This run uses the IHP SG13G2 PDK with a modified .lib file. The gates' delay, capacitance and power values were changed, so the results differ from those of the original IHP SG13G2. The other PDK files (.lef, .gds, wire RC) are unchanged.

`src/rtl/router_pkg.sv`:
```
// Shared router definitions: default byte width, the reserved destination address
// and the router_fsm state encoding used by the strobes that drive router_reg.
package router_pkg;

  localparam int DEFAULT_DATA_WIDTH = 8;
  localparam logic [1:0] ADDR_INVALID = 2'b11;

  typedef enum logic [2:0] {
    DECODE_ADDRESS     = 3'd0,
    LOAD_FIRST_DATA    = 3'd1,
    LOAD_DATA          = 3'd2,
    WAIT_TILL_EMPTY    = 3'd3,
    FIFO_FULL_STATE    = 3'd4,
    LOAD_AFTER_FULL    = 3'd5,
    LOAD_PARITY        = 3'd6,
    CHECK_PARITY_ERROR = 3'd7
  } router_state_e;

  function automatic logic addr_is_valid(input logic [1:0] addr);
    return (addr != ADDR_INVALID);
  endfunction

endpackage

```
`src/rtl/router_parity_acc.sv`:
```
// Running XOR accumulator: clear has priority over enable; result is registered.
module router_parity_acc
  import router_pkg::*;
#(
  parameter int DATA_WIDTH = DEFAULT_DATA_WIDTH
) (
  input  logic                  clock,
  input  logic                  resetn,
  input  logic                  clear,
  input  logic                  enable,
  input  logic [DATA_WIDTH-1:0] din,
  output logic [DATA_WIDTH-1:0] parity
);

  logic [DATA_WIDTH-1:0] parity_r;

  // Accumulate the XOR of every enabled byte since the last clear.
  always_ff @(posedge clock or negedge resetn) begin
    if (!resetn) begin
      parity_r <= '0;
    end else if (clear) begin
      parity_r <= '0;
    end else if (enable) begin
      parity_r <= parity_r ^ din;
    end else begin
      parity_r <= parity_r;
    end
  end

  assign parity = parity_r;

endmodule

```
`src/rtl/router_reg.sv`:
```
// Router datapath register block: header/hold capture, output byte, parity check.
// Optional error counter output err_cnt is enabled by defining ROUTER_REG_ERR_CNT_EN.
module router_reg
  import router_pkg::*;
#(
  parameter int DATA_WIDTH = DEFAULT_DATA_WIDTH
) (
  input  logic                  clock,
  input  logic                  resetn,
  input  logic                  pkt_valid,
  input  logic [DATA_WIDTH-1:0] data_in,
  input  logic                  fifo_full,
  input  logic                  detect_add,
  input  logic                  lfd_state,
  input  logic                  ld_state,
  input  logic                  laf_state,
  input  logic                  full_state,
  input  logic                  rst_int_reg,
  output logic [DATA_WIDTH-1:0] dout,
  output logic                  parity_done,
  output logic                  low_packet_valid,
  output logic                  err
`ifdef ROUTER_REG_ERR_CNT_EN
  ,
  output logic [7:0]            err_cnt
`endif
);

  logic [DATA_WIDTH-1:0] header_r;
  logic [DATA_WIDTH-1:0] hold_r;
  logic [DATA_WIDTH-1:0] dout_r;
  logic [DATA_WIDTH-1:0] pkt_parity_r;
  logic                  lpv_r;
  logic                  pd_r;
  logic                  pd_prev_r;
  logic                  err_r;

  logic                  det_s;
  logic                  lfd_s;
  logic                  ld_s;
  logic                  laf_s;
  logic                  acc_clear_s;
  logic                  acc_en_s;
  logic [DATA_WIDTH-1:0] acc_din_s;
  logic [DATA_WIDTH-1:0] int_parity_s;
  logic                  err_check_s;
  logic                  mismatch_s;

  // Resolve illegal overlapping strobes by fixed priority.
  always_comb begin
    det_s = detect_add;
    lfd_s = lfd_state & ~detect_add;
    ld_s  = ld_state & ~detect_add & ~lfd_state;
    laf_s = laf_state & ~detect_add & ~lfd_state & ~ld_state;
  end

  // Select the byte folded into the internal parity this cycle.
  always_comb begin
    acc_clear_s = 1'b0;
    acc_en_s    = 1'b0;
    acc_din_s   = '0;
    if (det_s) begin
      acc_clear_s = 1'b1;
    end else if (lfd_s) begin
      acc_en_s  = 1'b1;
      acc_din_s = header_r;
    end else if (ld_s) begin
      acc_en_s  = pkt_valid & ~full_state & ~fifo_full;
      acc_din_s = data_in;
    end else if (laf_s) begin
      acc_en_s  = ~lpv_r;
      acc_din_s = hold_r;
    end else begin
      acc_en_s  = 1'b0;
    end
  end

  router_parity_acc #(
    .DATA_WIDTH (DATA_WIDTH)
  ) u_parity_acc (
    .clock  (clock),
    .resetn (resetn),
    .clear  (acc_clear_s),
    .enable (acc_en_s),
    .din    (acc_din_s),
    .parity (int_parity_s)
  );

  assign err_check_s = pd_r & ~pd_prev_r;
  assign mismatch_s  = (int_parity_s != pkt_parity_r);

  // Header capture; the reserved address leaves the previous header in place.
  always_ff @(posedge clock or negedge resetn) begin
    if (!resetn) begin
      header_r <= '0;
    end else if (det_s && pkt_valid && addr_is_valid(data_in[1:0])) begin
      header_r <= data_in;
    end else begin
      header_r <= header_r;
    end
  end

  // Output byte and the byte parked while the output FIFO is full.
  always_ff @(posedge clock or negedge resetn) begin
    if (!resetn) begin
      dout_r <= '0;
      hold_r <= '0;
    end else if (lfd_s) begin
      dout_r <= header_r;
    end else if (ld_s && !fifo_full) begin
      dout_r <= data_in;
    end else if (ld_s && fifo_full) begin
      hold_r <= data_in;
    end else if (laf_s) begin
      dout_r <= hold_r;
    end else begin
      dout_r <= dout_r;
      hold_r <= hold_r;
    end
  end

  // Packet parity byte and the end-of-packet flag.
  always_ff @(posedge clock or negedge resetn) begin
    if (!resetn) begin
      pkt_parity_r <= '0;
      lpv_r        <= 1'b0;
    end else if (det_s) begin
      pkt_parity_r <= '0;
    end else if (ld_s && !pkt_valid) begin
      pkt_parity_r <= data_in;
      lpv_r        <= 1'b1;
    end else if (rst_int_reg) begin
      lpv_r        <= 1'b0;
    end else begin
      pkt_parity_r <= pkt_parity_r;
      lpv_r        <= lpv_r;
    end
  end

  // parity_done, its delayed copy for edge detection, and the error flag.
  always_ff @(posedge clock or negedge resetn) begin
    if (!resetn) begin
      pd_r      <= 1'b0;
      pd_prev_r <= 1'b0;
      err_r     <= 1'b0;
    end else begin
      pd_prev_r <= pd_r;
      if (det_s) begin
        pd_r  <= 1'b0;
        err_r <= 1'b0;
      end else begin
        if ((ld_s && !fifo_full && !pkt_valid) || (laf_s && lpv_r && !pd_r)) begin
          pd_r <= 1'b1;
        end else begin
          pd_r <= pd_r;
        end
        if (err_check_s) begin
          err_r <= mismatch_s;
        end else begin
          err_r <= err_r;
        end
      end
    end
  end

`ifdef ROUTER_REG_ERR_CNT_EN
  logic [7:0] err_cnt_r;
  logic       err_rise_s;

  assign err_rise_s = ~det_s & err_check_s & mismatch_s & ~err_r;

  // Saturating count of err rising edges; only resetn clears it.
  always_ff @(posedge clock or negedge resetn) begin
    if (!resetn) begin
      err_cnt_r <= 8'd0;
    end else if (err_rise_s && (err_cnt_r != 8'd255)) begin
      err_cnt_r <= err_cnt_r + 8'd1;
    end else begin
      err_cnt_r <= err_cnt_r;
    end
  end

  assign err_cnt = err_cnt_r;
`endif

  assign dout             = dout_r;
  assign parity_done      = pd_r;
  assign low_packet_valid = lpv_r;
  assign err              = err_r;

endmodule

```
`config.mk`:
```
export PLATFORM = ihp-sg13g2
export DESIGN_NAME = router_reg
export DESIGN_NICKNAME = d
export VERILOG_FILES = /design/src/rtl/router_pkg.sv /design/src/rtl/router_parity_acc.sv /design/src/rtl/router_reg.sv
export SDC_FILE = /design/constraint.sdc
export NUM_CORES = 1
export LEC_CHECK = 0
export BUFFER_PORTS_ARGS = -buffer_cell sg13g2_buf_4
export CORE_AREA = 35 35 120 123
export CTS_CLUSTER_DIAMETER = 60
export DETAILED_ROUTE_END_ITERATION = 16
export DIE_AREA = 0 0 155 158
export GPL_ROUTABILITY_DRIVEN = 0
export GPL_TIMING_DRIVEN = 1
export LIB_FILES = /design/modified/sg13g2_stdcell_typ_1p20V_25C.lib
export PLACE_DENSITY = 0.86
export SYNTH_ARGS = -nofsm -noshare
export SYNTH_HDL_FRONTEND = slang
export SYNTH_HIERARCHICAL = 1
export SYNTH_SLANG_ARGS = --single-unit
export TNS_END_PERCENT = 5
```
`constraint.sdc`:
```
create_clock -name clock -period 5.1 [get_ports clock]
set_clock_uncertainty 0.1 [all_clocks]
set_input_delay 0.765 -clock clock [delete_from_list [all_inputs] [get_ports clock]]
set_output_delay 0.765 -clock clock [all_outputs]
set_load 0.005 [all_outputs]
```
`ihp-sg13g2_excerpts/config.mk`:
```
# From ihp-sg13g2/config.mk (excerpt)
# A value set with ?= is a default, which the design's own settings replace.
export DONT_USE_CELLS += \
sg13g2_lgcp_1 \
sg13g2_sighold \
sg13g2_slgcp_1 \
sg13g2_dfrbp_2
export IO_PLACER_V ?= Metal2
export IO_PLACER_H ?= Metal3
export MIN_ROUTING_LAYER    ?= Metal2
export MAX_ROUTING_LAYER    ?= Metal5
```
`ihp-sg13g2_excerpts/tech.lef`:
```
# From ihp-sg13g2/lef/sg13g2_tech.lef (excerpt)
LAYER Metal2
  TYPE ROUTING ;
  DIRECTION VERTICAL ;
  PITCH 0.48 ;
  WIDTH 0.20 ;
END Metal2
LAYER Metal3
  TYPE ROUTING ;
  DIRECTION HORIZONTAL ;
  PITCH 0.42 ;
  WIDTH 0.20 ;
END Metal3
LAYER Metal4
  TYPE ROUTING ;
  DIRECTION VERTICAL ;
  PITCH 0.48 ;
  WIDTH 0.20 ;
END Metal4
LAYER Metal5
  TYPE ROUTING ;
  DIRECTION HORIZONTAL ;
  PITCH 0.42 ;
  WIDTH 0.20 ;
END Metal5
# From ihp-sg13g2/lef/sg13g2_stdcell.lef (excerpt)
SITE CoreSite
  CLASS CORE ;
  SIZE 0.48 BY 3.78 ;
END CoreSite
```
`ihp-sg13g2_excerpts/setRC.tcl`:
```
# From ihp-sg13g2/setRC.tcl (excerpt)
# kohm/um and pF/um, for estimates until the routed wires are extracted.
set_layer_rc -layer Metal2 -resistance 2.53519E-03 -capacitance 1.69121E-04
set_layer_rc -layer Metal3 -resistance 1.54329E-03 -capacitance 1.82832E-04
set_layer_rc -layer Metal4 -resistance 6.31424E-04 -capacitance 1.66454E-04
set_layer_rc -layer Metal5 -resistance 6.84051E-04 -capacitance 8.57431E-05
set_wire_rc -signal -resistance 2.07259E-03 -capacitance 1.73072E-04
set_wire_rc -clock -resistance 2.48603E-03 -capacitance 1.44812E-04
```
`ihp-sg13g2_excerpts/modified/cells.lib`:
```
/* Modified .lib (not the original IHP SG13G2 values) */
/* Excerpt of the modified library that the flow read. Cells: for some kinds of gate, the type with
   the most instances after synthesis of run 1. It also covers part of the worst setup path after
   layout of run 1. Delay tables are given for some arcs of that path, cut to the rows and columns
   near its slews and loads. Of an arc's conditions, only those that set its delay on the path are
   kept. The other tables are samples, cut to their first index points. Other cells, attributes and
   tables are omitted. */
/* /design/modified/sg13g2_stdcell_typ_1p20V_25C.lib (modified) */
library (sg13g2_stdcell_typ_1p20V_25C) {
  delay_model : table_lookup;
  capacitive_load_unit (1,pf);
  leakage_power_unit : "1pW";
  time_unit : "1ns";
  voltage_unit : "1V";
  nom_voltage : 1.2;
  power_lut_template (POWER_7x7ds1) {
    variable_1 : input_transition_time;
    variable_2 : total_output_net_capacitance;
  }
  lu_table_template (TIMING_DELAY_7x7ds1) {
    variable_1 : input_net_transition;
    variable_2 : total_output_net_capacitance;
  }
  power_lut_template (passive_POWER_7x1ds1) {
    variable_1 : input_transition_time;
  }
  cell (sg13g2_a22oi_1) {
    area : 10.8486;
    cell_leakage_power : 83.319;
    pin (Y) {
      direction : "output";
      function : "!((A1*A2)+(B1*B2))";
      timing () {
        related_pin : "A1";
        timing_sense : negative_unate;
        timing_type : combinational;
        cell_rise (TIMING_DELAY_7x7ds1) {
          index_1 ("0.0186, 0.0966");
          index_2 ("0.001, 0.0234");
          values ( \
            "0.085439, 0.293169", \
            "0.129604, 0.345792" \
          );
        }
      }
    }
    pin (A1) {
      direction : "input";
      capacitance : 0.00307257;
    }
    pin (A2) {
      direction : "input";
      capacitance : 0.00306473;
    }
    pin (B1) {
      direction : "input";
      capacitance : 0.00300749;
    }
    pin (B2) {
      direction : "input";
      capacitance : 0.00298524;
    }
  }
  cell (sg13g2_and2_1) {
    area : 9.072;
    pin (X) {
      direction : "output";
      function : "(A*B)";
      timing () {
        related_pin : "B";
        timing_sense : positive_unate;
        timing_type : combinational;
        cell_rise (TIMING_DELAY_7x7ds1) {
          index_1 ("0.0186, 0.0966");
          index_2 ("0.001, 0.0234");
          values ( \
            "0.0793681, 0.156472", \
            "0.113996, 0.191984" \
          );
        }
      }
    }
    pin (A) {
      direction : "input";
      capacitance : 0.00188149;
    }
    pin (B) {
      direction : "input";
      capacitance : 0.00187673;
    }
  }
  cell (sg13g2_and4_1) {
    area : 14.5152;
    cell_leakage_power : 120.008;
    pin (X) {
      direction : "output";
      function : "(A*B*C*D)";
    }
    pin (A) {
      direction : "input";
      capacitance : 0.00175363;
    }
    pin (B) {
      direction : "input";
      capacitance : 0.00184688;
    }
    pin (C) {
      direction : "input";
      capacitance : 0.00184348;
    }
    pin (D) {
      direction : "input";
      capacitance : 0.00184937;
    }
  }
  cell (sg13g2_buf_16) {
    area : 45.36;
    cell_leakage_power : 983.627;
    pin (X) {
      direction : "output";
      function : "A";
    }
    pin (A) {
      direction : "input";
      capacitance : 0.0132989;
    }
  }
  cell (sg13g2_buf_4) {
    area : 14.5152;
    pin (X) {
      direction : "output";
      function : "A";
      timing () {
        related_pin : "A";
        timing_sense : positive_unate;
        timing_type : combinational;
        cell_fall (TIMING_DELAY_7x7ds1) {
          index_1 ("0.0186, 0.0966");
          index_2 ("0.001, 0.0936, 0.156");
          values ( \
            "0.0718113, 0.145643, 0.186368", \
            "0.114822, 0.189813, 0.230719" \
          );
        }
      }
    }
    pin (A) {
      direction : "input";
      capacitance : 0.00288768;
    }
  }
  cell (sg13g2_dfrbpq_1) {
    area : 48.9888;
    cell_leakage_power : 505.411;
    pin (Q) {
      direction : "output";
      function : "IQ";
      timing () {
        related_pin : "CLK";
        timing_sense : non_unate;
        timing_type : rising_edge;
        cell_rise (TIMING_DELAY_7x7ds1) {
          index_1 ("0.0186, 0.0966");
          index_2 ("0.001, 0.0234");
          values ( \
            "0.184448, 0.261436", \
            "0.228782, 0.306448" \
          );
        }
      }
    }
    pin (CLK) {
      direction : "input";
      capacitance : 0.00243732;
      internal_power () {
        rise_power (passive_POWER_7x1ds1) {
          index_1 ("0.0186, 0.0966");
          values ( \
            "0.0186691, 0.0180162" \
          );
        }
      }
    }
    pin (D) {
      direction : "input";
      capacitance : 0.00124927;
    }
    pin (RESET_B) {
      direction : "input";
      capacitance : 0.00447626;
    }
    ff (IQ,IQN) {
      clear : "RESET_B'";
      clocked_on : "CLK";
      next_state : "D";
    }
  }
  cell (sg13g2_inv_1) {
    area : 5.4432;
    cell_leakage_power : 71.8236;
    pin (Y) {
      direction : "output";
      function : "!(A)";
      timing () {
        related_pin : "A";
        timing_sense : negative_unate;
        timing_type : combinational;
        cell_fall (TIMING_DELAY_7x7ds1) {
          index_1 ("0.0186, 0.0966");
          index_2 ("0.001, 0.0234");
          values ( \
            "0.0334048, 0.121209", \
            "0.0666695, 0.197988" \
          );
        }
      }
    }
    pin (A) {
      direction : "input";
      capacitance : 0.00324022;
    }
  }
  cell (sg13g2_mux2_1) {
    area : 18.144;
    cell_leakage_power : 142.877;
    pin (X) {
      direction : "output";
      function : "(!S*A0)+(S*A1)";
      timing () {
        related_pin : "S";
        timing_sense : negative_unate;
        timing_type : combinational;
        when : "(A0 * !A1)";
        cell_rise (TIMING_DELAY_7x7ds1) {
          index_1 ("0.0186, 0.0966, 0.174");
          index_2 ("0.001, 0.0234");
          values ( \
            "0.191833, 0.306775", \
            "0.247113, 0.362227", \
            "0.281491, 0.396562" \
          );
        }
      }
      internal_power () {
        related_pin : "S";
        rise_power (POWER_7x7ds1) {
          index_1 ("0.0186, 0.0966");
          index_2 ("0.001, 0.0234");
          values ( \
            "0.0167013, 0.0174016", \
            "0.0165332, 0.017198" \
          );
        }
      }
    }
    pin (A0) {
      direction : "input";
      capacitance : 0.00225225;
    }
    pin (A1) {
      direction : "input";
      capacitance : 0.00233653;
    }
    pin (S) {
      direction : "input";
      capacitance : 0.00409075;
    }
  }
  cell (sg13g2_nand2_2) {
    area : 10.8864;
    cell_leakage_power : 131.688;
    pin (Y) {
      direction : "output";
      function : "!(A*B)";
      timing () {
        related_pin : "B";
        timing_sense : negative_unate;
        timing_type : combinational;
        cell_fall (TIMING_DELAY_7x7ds1) {
          index_1 ("0.174, 0.3294, 0.6408");
          index_2 ("0.001, 0.0468");
          values ( \
            "0.0997241, 0.284401", \
            "0.123287, 0.357436", \
            "0.1539, 0.471617" \
          );
        }
      }
    }
    pin (A) {
      direction : "input";
      capacitance : 0.00525612;
    }
    pin (B) {
      direction : "input";
      capacitance : 0.00537034;
    }
  }
  cell (sg13g2_nor2_1) {
    area : 7.2576;
    pin (Y) {
      direction : "output";
      function : "!(A+B)";
      timing () {
        related_pin : "A";
        timing_sense : negative_unate;
        timing_type : combinational;
        cell_rise (TIMING_DELAY_7x7ds1) {
          index_1 ("0.0186, 0.0966, 0.174");
          index_2 ("0.001, 0.0234");
          values ( \
            "0.0511764, 0.210959", \
            "0.0800449, 0.248929", \
            "0.095731, 0.282059" \
          );
        }
      }
    }
    pin (A) {
      direction : "input";
      capacitance : 0.00240214;
    }
    pin (B) {
      direction : "input";
      capacitance : 0.00230606;
    }
  }
  cell (sg13g2_nor2b_1) {
    area : 9.072;
    cell_leakage_power : 143.284;
    pin (Y) {
      direction : "output";
      function : "!(A+!B_N)";
      internal_power () {
        related_pin : "B_N";
        rise_power (POWER_7x7ds1) {
          index_1 ("0.0186, 0.0966, 0.174");
          index_2 ("0.001, 0.0234, 0.039");
          values ( \
            "0.0065051, 0.00675447, 0.00673666", \
            "0.00635656, 0.00667575, 0.00681542", \
            "0.00630684, 0.00660001, 0.00661019" \
          );
        }
      }
    }
    pin (A) {
      direction : "input";
      capacitance : 0.00230955;
    }
    pin (B_N) {
      direction : "input";
      capacitance : 0.00179008;
    }
  }
  cell (sg13g2_o21ai_1) {
    area : 9.072;
    cell_leakage_power : 68.3856;
    pin (Y) {
      direction : "output";
      function : "!((A1+A2)*B1)";
      timing () {
        related_pin : "A2";
        timing_sense : negative_unate;
        timing_type : combinational;
        cell_rise (TIMING_DELAY_7x7ds1) {
          index_1 ("0.0186, 0.0966");
          index_2 ("0.039, 0.0648, 0.108");
          values ( \
            "0.310787, 0.481064, 0.765364", \
            "0.345327, 0.515718, 0.800673" \
          );
        }
      }
    }
    pin (A1) {
      direction : "input";
      capacitance : 0.00320297;
    }
    pin (A2) {
      direction : "input";
      capacitance : 0.00317357;
    }
    pin (B1) {
      direction : "input";
      capacitance : 0.00304915;
    }
  }
  cell (sg13g2_or2_1) {
    area : 9.072;
    cell_leakage_power : 105.703;
    pin (X) {
      direction : "output";
      function : "(A+B)";
      timing () {
        related_pin : "A";
        timing_sense : positive_unate;
        timing_type : combinational;
        cell_rise (TIMING_DELAY_7x7ds1) {
          index_1 ("0.0186, 0.0966, 0.174");
          index_2 ("0.001, 0.0234, 0.039");
          values ( \
            "0.0755314, 0.163937, 0.222137", \
            "0.125331, 0.214438, 0.272709", \
            "0.157446, 0.247718, 0.305934" \
          );
        }
      }
    }
    pin (A) {
      direction : "input";
      capacitance : 0.00190094;
    }
    pin (B) {
      direction : "input";
      capacitance : 0.00176878;
    }
  }
  cell (sg13g2_xor2_1) {
    area : 14.5152;
    cell_leakage_power : 157.094;
    pin (X) {
      direction : "output";
      function : "(A^B)";
      timing () {
        related_pin : "A";
        timing_sense : non_unate;
        timing_type : combinational;
        cell_rise (TIMING_DELAY_7x7ds1) {
          index_1 ("0.0186, 0.0966");
          index_2 ("0.001, 0.0234");
          values ( \
            "0.0968982, 0.314601", \
            "0.14411, 0.369216" \
          );
        }
      }
    }
    pin (A) {
      direction : "input";
      capacitance : 0.00482603;
    }
    pin (B) {
      direction : "input";
      capacitance : 0.00431391;
    }
  }
}
```
(results with the modified .lib)
Cells and area after synthesis of run 1, for the excerpt's cell types
{"cell_type": "mux2_1", "n": 54, "total_area_um2": 979.8}
{"cell_type": "dfrbpq_1", "n": 44, "total_area_um2": 2155.5}
{"cell_type": "nor2b_1", "n": 28, "total_area_um2": 254.0}
{"cell_type": "nor2_1", "n": 16, "total_area_um2": 116.1}
{"cell_type": "inv_1", "n": 12, "total_area_um2": 65.3}
{"cell_type": "o21ai_1", "n": 10, "total_area_um2": 90.7}
{"cell_type": "nand2_2", "n": 9, "total_area_um2": 98.0}
{"cell_type": "a22oi_1", "n": 8, "total_area_um2": 86.8}
{"cell_type": "xor2_1", "n": 7, "total_area_um2": 101.6}
{"cell_type": "buf_16", "n": 3, "total_area_um2": 136.1}
{"cell_type": "or2_1", "n": 2, "total_area_um2": 18.1}
{"cell_type": "and4_1", "n": 1, "total_area_um2": 14.5}
{"cell_type": "buf_4", "n": 1, "total_area_um2": 14.5}
{"cell_type": "and2_1", "n": 1, "total_area_um2": 9.1}
{"cell_type": "other types (11)", "n": 23, "total_area_um2": 266.7}
{"cell_type": "total", "n": 219, "total_area_um2": 4406.9}

Worst setup path after layout of run 1, arc by arc
Loads are pin plus wire capacitance. Wire resistance can move a delay away from a plain table lookup.
{"block": "layout_launch", "path_kind": "input to register", "port_arrival_ns": 0.7650}
{"cell_type": "buf_4", "pins": "A->X", "edge_in_out": "fall->fall", "wire_delay_in_ns": 0.0001, "in_slew_ns": 0.0001, "load_cap_pF": 0.0083, "arc_delay_ns": 0.0674, "t_out_ns": 0.8325}
{"cell_type": "buf_1", "pins": "A->X", "edge_in_out": "fall->fall", "wire_delay_in_ns": 0.0001, "in_slew_ns": 0.0240, "load_cap_pF": 0.0286, "arc_delay_ns": 0.1400, "t_out_ns": 0.9726}
{"cell_type": "nor2_1", "pins": "A->Y", "edge_in_out": "fall->rise", "wire_delay_in_ns": 0.0004, "in_slew_ns": 0.1086, "load_cap_pF": 0.0066, "arc_delay_ns": 0.1250, "t_out_ns": 1.0981}
{"cell_type": "and2_1", "pins": "B->X", "edge_in_out": "rise->rise", "wire_delay_in_ns": 0.0001, "in_slew_ns": 0.0948, "load_cap_pF": 0.0105, "arc_delay_ns": 0.1462, "t_out_ns": 1.2444}
{"cell_type": "inv_1", "pins": "A->Y", "edge_in_out": "rise->fall", "wire_delay_in_ns": 0.0001, "in_slew_ns": 0.0630, "load_cap_pF": 0.0060, "arc_delay_ns": 0.0777, "t_out_ns": 1.3222}
{"cell_type": "o21ai_1", "pins": "A2->Y", "edge_in_out": "fall->rise", "wire_delay_in_ns": 0.0000, "in_slew_ns": 0.0539, "load_cap_pF": 0.0582, "arc_delay_ns": 0.4527, "t_out_ns": 1.7749}
{"cell_type": "nand2_2", "pins": "B->Y", "edge_in_out": "rise->fall", "wire_delay_in_ns": 0.0009, "in_slew_ns": 0.5636, "load_cap_pF": 0.0080, "arc_delay_ns": 0.1915, "t_out_ns": 1.9673}
{"cell_type": "mux2_1", "pins": "S->X", "edge_in_out": "fall->rise", "wire_delay_in_ns": 0.0001, "in_slew_ns": 0.1348, "load_cap_pF": 0.0019, "arc_delay_ns": 0.2685, "t_out_ns": 2.2360}
{"block": "layout_path_end", "t_arrival_ns": 2.2360, "required_ns": 5.1172, "slack_ns": 2.8812}

(results with the modified .lib)
==> metrics.md, run 1 <==
| Metric | Value |
|---|---|
| Run status | `finished, final reports clean` |
| Fmax | `~450 MHz` |
| Row Count | `22` |
| # fillers | `about 340` |
| Hold Vio Cnt, Final | `0` |
| Max-fanout violation count | `0` |
| Worst reg2reg path endpoint | `u_parity_acc/parity[0]` |
| Mapped Cells | `~220` |
| Power, Total | `1.243 mW` |
| Worst Hold End | `pd_prev_r` |
| Largest net degree at the start of global routing | `9` |
| Clock root cell | `buf_4` |
| Worst Setup End Kind | `flip-flop` |
| Total gr overflow | `0` |
| Final worst setup slack | `a little under 3 ns` |
| CTS HTree Levels | `3` |
| FF-to-FF Start | `low_packet_valid` |
| DRT Pass-1 Iters | `4` |
| Post-Syn Area | `approximately 0.0044 sq mm` |
| Final net count | `281` |
| VDD IR max | `about 2.1 mV` |
| CP max FO | `8` |
| Drt initial violations | `108` |
| Worst Hold Path Cells | `0` |
| Post-layout instance count excluding filler cells | `between 200 and 300` |
| Pleak | `approximately 110 nW` |
| Place WS | `2.615 ns` |
| Cell Int Power | `1.108 mW` |
| Flop-to-flop setup slack | `3.68 ns` |
| Area delta synth->final | `10.33%` |
| Total Routing Usage GR | `under 10%` |
| Register area share after synthesis | `between 40 and 50%` |
| Hold Crit Class | `flip-flop to flip-flop` |
| Tapcell count | `0` |
| Combinational fraction of design power | `about 13%` |
| Num CTS Buffers | `9` |
| Clk sinks | `44` |
| Die Area | `0.02449 sq mm` |
| Port-buffer cells | `28` |
| Maximum clock insertion buffer count | `2` |
| DIE HEIGHT | `approximately 160 um` |
| Vias in the first global route | `between 1,500 and 2,000` |
| Required @ worst endpoint | `5.12 ns` |
| Core Region | `just over 0.007 sq mm` |
| Routed wl Metal4 | `between 300 and 400 um` |
| Resize count post-CTS | `0` |
| Vias per inst | `~6.4` |
| Metal3 WL post-DR | `approximately 3800 um` |
| CTS tree | `done` |
| DP Area | `~0.0047 sq mm` |
| Die W | `~160 um` |
| First-pass GRT wire length | `between 10,000 and 15,000 um` |
| WL Metal2 | `~3600 um` |
| Pwr Density | `between 200 and 300 mW/mm^2` |
| Worst slew margin | `between 70% and 80%` |
| Sw frac | `a little over a tenth` |
| Seq cells post-synth | `44` |
| Wire per inst | `29.30 um` |
| Initial Util | `approximately 62%` |
| Setup TNS | `0 ns` |
| Post-Layout Inst Area | `between 0.004 and 0.005 sq mm` |
| Crit start category | `primary input` |
| Ys Warns | `4` |
| Cts hold-fix bufs | `0` |
| Final min period | `2.219 ns` |
| Via count | `around 1,700` |
| Initial antenna violation count | `0` |
| Mapped Nets | `approximately 240` |
| RSZ-0062 raised after global routing | `no` |
| # setup viols final | `0` |
| Max-Cap Viols | `0` |
| Critical hold path startpoint | `parity_done` |
| Placed cells | `roughly 250` |
| Average size of a mapped cell | `just over 20 sq um` |
| Drc violations | `0` |
| Routed Wire Length | `7764 um` |
| Net Sw Power | `134.4 uW` |
| Synth unique cells | `25` |
| Post-route ant nets | `0` |
| Clock Power Share | `between 10% and 20%` |
| Slew at the pin with the worst max-slew slack | `0.5636 ns` |
| Part of the cycle the worst path needs | `43.51%` |
| Reg power frac | `between 70% and 80%` |
| CP Data Arrival Time | `2.24 ns` |
| Critical path type | `primary input to flip-flop` |
| Main synth FF type | `dfrbpq_1` |
| Inserted Diodes | `0` |
| DP HPWL | `slightly above 6000 um` |
| Final max-slew violation count | `0` |
| I/O pin total | `29` |
| Reg2Reg Depth | `3` |
| Share of cells above drive strength 1 | `19.25%` |
| Setup Fix Bufs, Post-CTS | `0` |
| Clk Latency, worst-skew pair | `about 0.26 ns` |
| Clk slew on worst S/H paths | `0.05 ns` |
## routing by layer
layer / up-vias / GRT usage [%] / part of all wire (%)
Metal2: 762 / 10.40 / 46
Metal1: 866 / - / -
Metal5: - / 0 / 0
Metal4: 0 / 0 / 4.8
Metal3: 65 / 7.524 / 49
## worst max-delay path, stage by stage
cell     delay, ns
buf_4         0.07
buf_1         0.14
nor2_1        0.13
and2_1        0.15
inv_1         0.08
o21ai_1       0.45
nand2_2       0.19
mux2_1        0.27
## state kept, by name, summed over array words and instances (netlist names)
name,cells
low_packet_valid,1
err,1
pkt_parity_r,8
u_parity_acc/parity,8
pd_prev_r,1
dout,8
hold_r,8
parity_done,1
header_r,8
## power groups by stage
stage / clock network [mW] / registers [mW] / logic [mW]
after floorplan: 0 / 0.913 / 0.113
after global placement: 0 / 0.918 / 0.157
after detailed placement: 0 / 0.920 / 0.159
after CTS: 0.179 / 0.910 / 0.160
after global routing: 0.190 / 0.912 / 0.169
final: 0.176 / 0.909 / 0.157
## worst max-delay path by stage
| stage | startpoint | to | slack (ns) | depth (start not counted) |
|---|---|---|---|---|
| global route | detect_add | u_parity_acc/parity[1] | 2.80 | 8 |
| detailed placement | detect_add | u_parity_acc/parity[0] | 2.61 | 8 |
| CTS | detect_add | u_parity_acc/parity[5] | 2.90 | 8 |
| global placement | lfd_state | u_parity_acc/parity[7] | 2.74 | 8 |
| finish | detect_add | u_parity_acc/parity[0] | 2.88 | 8 |
| floorplan | lfd_state | u_parity_acc/parity[0] | 2.95 | 8 |
## cell usage in the layout, fill, tap and decap left out, types with 2 or more instances in the layout
cell type / Yosys / layout
buf_1: 3 / 18
dfrbpq_1: 44 / 44
xor2_1: 7 / 7
nand2_1: 2 / 2
nor2b_1: 28 / 28
a21oi_1: 3 / 3
inv_1: 12 / 12
nand2_2: 9 / 9
buf_4: 1 / 41
nor2_1: 16 / 16
a22oi_1: 8 / 8
nor3_1: 4 / 4
or2_1: 2 / 2
o21ai_1: 10 / 10
mux2_1: 54 / 54
## Yosys cell counts (2+ instances only)
| library cell | count | area, sq um |
|---|---|---|
| nor2_1 | 16 | 116.1 |
| nor3_1 | 4 | 36.29 |
| buf_8 | 3 | 70.76 |
| mux2_1 | 54 | 979.8 |
| nand2_1 | 2 | 14.52 |
| o21ai_1 | 10 | 90.72 |
| xor2_1 | 7 | 101.6 |
| a21oi_1 | 3 | 27.22 |
| inv_1 | 12 | 65.32 |
| dfrbpq_1 | 44 | 2156 |
| buf_1 | 3 | 21.77 |
| nand2_2 | 9 | 97.98 |
| buf_16 | 3 | 136.1 |
| a22oi_1 | 8 | 86.79 |
| buf_2 | 3 | 27.22 |
| nor2b_1 | 28 | 254.0 |
| or2_1 | 2 | 18.14 |
## final cells by class
class,instances,area (sq um),share of cell area (%)
Sequential cell,44,2156,44.33
Inverter,12,65.32,1.343
Timing Repair Buffer,46,537.1,11.04
Clock buffer,13,188.7,3.881
Multi-Input combinational cell,150,1916,39.40
## cells by family after synthesis
| logic type | Yosys count | share of synthesized area, % |
|---|---|---|
| buf+inv | 25 | 7.617 |
| flops | 44 | 48.91 |
| xor+xnor | 8 | 2.635 |
| simple gates | 66 | 13.67 |
| compound gates | 22 | 4.934 |
| mux | 54 | 22.23 |
## stage by stage
step	util (%)	hold WS [ns]
5_1_grt	68.82	0.2146
3_5_place_dp	66.15	0.1822
6_report	68.82	0.1963
3_3_place_gp	66.15	0.1914
4_1_cts	68.82	0.2042
2_1_floorplan	-	0.1566
Power figures use the tool's default switching activity.
==> run 2, diff against run 1 <==
--- a/config.mk
+++ b/config.mk
@@ -6,14 +6,14 @@
 export NUM_CORES = 1
 export LEC_CHECK = 0
 export BUFFER_PORTS_ARGS = -buffer_cell sg13g2_buf_4
-export CORE_AREA = 35 35 120 123
+export CORE_AREA = 35 35 124 127
 export CTS_CLUSTER_DIAMETER = 60
 export DETAILED_ROUTE_END_ITERATION = 16
-export DIE_AREA = 0 0 155 158
+export DIE_AREA = 0 0 159 162
 export GPL_ROUTABILITY_DRIVEN = 0
 export GPL_TIMING_DRIVEN = 1
 export LIB_FILES = /design/modified/sg13g2_stdcell_typ_1p20V_25C.lib
-export PLACE_DENSITY = 0.86
+export PLACE_DENSITY = 0.79
 export SYNTH_ARGS = -nofsm -noshare
 export SYNTH_HDL_FRONTEND = slang
 export SYNTH_HIERARCHICAL = 1
==> constraint.sdc (replaced) <==
create_clock -name clock -period 2.2 [get_ports clock]
set_clock_uncertainty 0.1 [all_clocks]
set_input_delay 0.33 -clock clock [delete_from_list [all_inputs] [get_ports clock]]
set_output_delay 0.33 -clock clock [all_outputs]
set_load 0.005 [all_outputs]
(results with the modified .lib)
==> metrics.md, run 2 (same netlist as run 1, synthesis figures left out) <==
| Metric | Value |
|---|---|
| Combinational fraction of design power | `approximately 13%` |
| Most frequent cells in the layout | `mux2_1 (54), dfrbpq_1 (44), buf_4 (41)` |
| Worst Hold End | `pd_prev_r` |
| Flop-to-flop setup slack | `1.00 ns` |
| Setup TNS | `0 ns` |
| Worst Hold Path Cells | `0` |
| Final min period | `approximately 1.6 ns` |
| Reg2Reg Depth | `4` |
| Routed wl Metal4 | `approximately 210 um` |
| Pwr Density | `588.1 mW/mm^2` |
| Buf/Inv on CP | `3` |
| Total gr overflow | `0` |
| Num CTS Buffers | `9` |
| Hold Vio Cnt, Final | `0` |
| FF-to-FF Start | `u_parity_acc/parity[5]` |
| CP Data Arrival Time | `between 1.5 and 2 ns` |
| Vias in the first global route | `1,800` |
| Critical path type | `primary input to flip-flop` |
| Max-Cap Viols | `0` |
| Drt initial violations | `90` |
| WL Metal2 | `~3700 um` |
| Area delta synth->final | `10.95%` |
| Placed cells | `between 200 and 300` |
| Worst reg2reg path endpoint | `err` |
| VDD IR max | `just under 4 mV` |
| Post-layout instance count excluding filler cells | `268` |
| Net Sw Power | `between 300 and 400 uW` |
| Crit-path most repeated cell | `buf_1` |
| # fillers | `between 300 and 400` |
| Max-fanout violation count | `0` |
| Resize count post-CTS | `0` |
| First-pass GRT wire length | `between 10,000 and 15,000 um` |
| Row Count | `23` |
| Vias per inst | `approximately 6` |
| DP HPWL | `between 6000 and 7000 um` |
| Largest net degree at the start of global routing | `9` |
| Via count | `1,611` |
| Cells along the critical path | `buf_4 > buf_1 > nor3_2 > buf_1 > a22oi_1 > o21ai_1 > nand2_2 > mux2_1` |
| Part of the cycle the worst path needs | `a little over two thirds` |
| Clk slew on worst S/H paths | `0.05 ns` |
| Run status | `finished, final reports clean` |
| # setup viols final | `0` |
| Post-route ant nets | `0` |
| Setup Fix Bufs, Post-CTS | `0` |
| Share of cells above drive strength 1 | `20.15%` |
| Largest delay share family, worst path | `buffers and inverters` |
| CTS HTree Levels | `3` |
| Port-buffer cells | `28` |
| Initial Util | `57.09%` |
| Inserted Diodes | `0` |
| Slowest-stage cell, CP | `buf_1` |
| Routed Wire Length | `roughly 7500 um` |
| Worst Setup End Kind | `flip-flop` |
| Final net count | `~280` |
| Worst slew margin | `about nine tenths` |
| Crit start category | `primary input` |
| DRT Pass-1 Iters | `4` |
| Tapcell count | `0` |
| Initial antenna violation count | `0` |
| Clock Power Share | `14.1%` |
| Pleak | `~130 nW` |
| Die Area | `approximately 0.026 sq mm` |
| Commonest non-fill, non-tap cell in the layout | `mux2_1` |
| Clk Latency, worst-skew pair | `0.26 ns` |
| RSZ-0062 raised after global routing | `no` |
| Clock root cell | `buf_4` |
| Required @ worst endpoint | `between 2 and 2.5 ns` |
| Slowest cell delay on critical path | `about 0.25 ns` |
| CTS tree | `done` |
| Wire per inst | `28.16 um` |
| Hold_ws | `approximately 0.19 ns` |
| Critical hold path startpoint | `parity_done` |
| Sw frac | `a little over a tenth` |
| Cell Int Power | `2.571 mW` |
| Maximum clock insertion buffer count | `2` |
| Clk sinks | `44` |
| Fmax | `642.0 MHz` |
| Reg power frac | `around three quarters` |
| Total Routing Usage GR | `4.162%` |
| Metal3 WL post-DR | `3603 um` |
| WP depth | `8` |
| Die W | `approximately 160 um` |
| I/O pin total | `29` |
| Final max-slew violation count | `0` |
| Cts hold-fix bufs | `0` |
| DIE HEIGHT | `around 160 um` |
| Drc violations | `0` |
| Slew at the pin with the worst max-slew slack | `0.2884 ns` |
| Core Region | `between 0.007 and 0.008 sq mm` |
| Hold Crit Class | `flip-flop to flip-flop` |
| CP max FO | `8` |
==> run 2: cell types whose count changed in the layout (fill, tap and decap cells not counted) <==
cell | before | now
buf_2 | 0 | 3
==> run 2: worst max-delay path by stage <==
stage	start	to
after global placement	ld_state	dout[2]
after global routing	detect_add	u_parity_acc/parity[7]
after detailed placement	ld_state	dout[7]
after floorplan	lfd_state	u_parity_acc/parity[0]
final	detect_add	u_parity_acc/parity[7]
after CTS	ld_state	dout[7]
==> run 2: worst register-to-register path, delay by kind of cell, from the launching register on <==
family | cells | stage delay [ns]
xor+xnor | 1 | 0.20
simple gates | 3 | 0.54
flops | 1 | 0.23
==> run 2: per-stage QoR <==
| stage | utilization (%) | setup WS, ns | power, mW | area [sq um] |
|---|---|---|---|---|
| 2_1_floorplan | - | 0.4845 | 2.378 | 4407 |
| 3_3_place_gp | 60.89 | 0.3992 | 2.491 | 4701 |
| 3_5_place_dp | 60.89 | 0.3576 | 2.502 | 4701 |
| 4_1_cts | 63.34 | 0.6554 | 2.893 | 4890 |
| 5_1_grt | 63.34 | 0.5473 | 2.953 | 4890 |
| 6_report | 63.34 | 0.6424 | 2.876 | 4890 |
==> run 2: cell type report <==
cell class,count,area (sq um),area share [%]
flip-flops and latches,44,2156,44.08
repair buffers,49,564.3,11.54
inverters,12,65.32,1.336
multi-input cells,150,1916,39.18
clock buffers,13,188.7,3.859
==> run 2: power groups by stage <==
stage | clock network, mW | logic, mW | registers (mW)
2_1_floorplan | 0 | 0.262 | 2.12
3_3_place_gp | 0 | 0.360 | 2.13
3_5_place_dp | 0 | 0.369 | 2.13
4_1_cts | 0.416 | 0.370 | 2.11
5_1_grt | 0.448 | 0.393 | 2.11
6_report | 0.405 | 0.364 | 2.11
==> run 2: layer usage <==
| layer | global-route usage [%] | share of wire [%] | up-vias |
|---|---|---|---|
| Metal1 | - | - | 869 |
| Metal5 | 0 | 0 | - |
| Metal3 | 6.985 | 48 | 30 |
| Metal2 | 9.940 | 49 | 712 |
| Metal4 | 0.05115 | 2.8 | 0 |
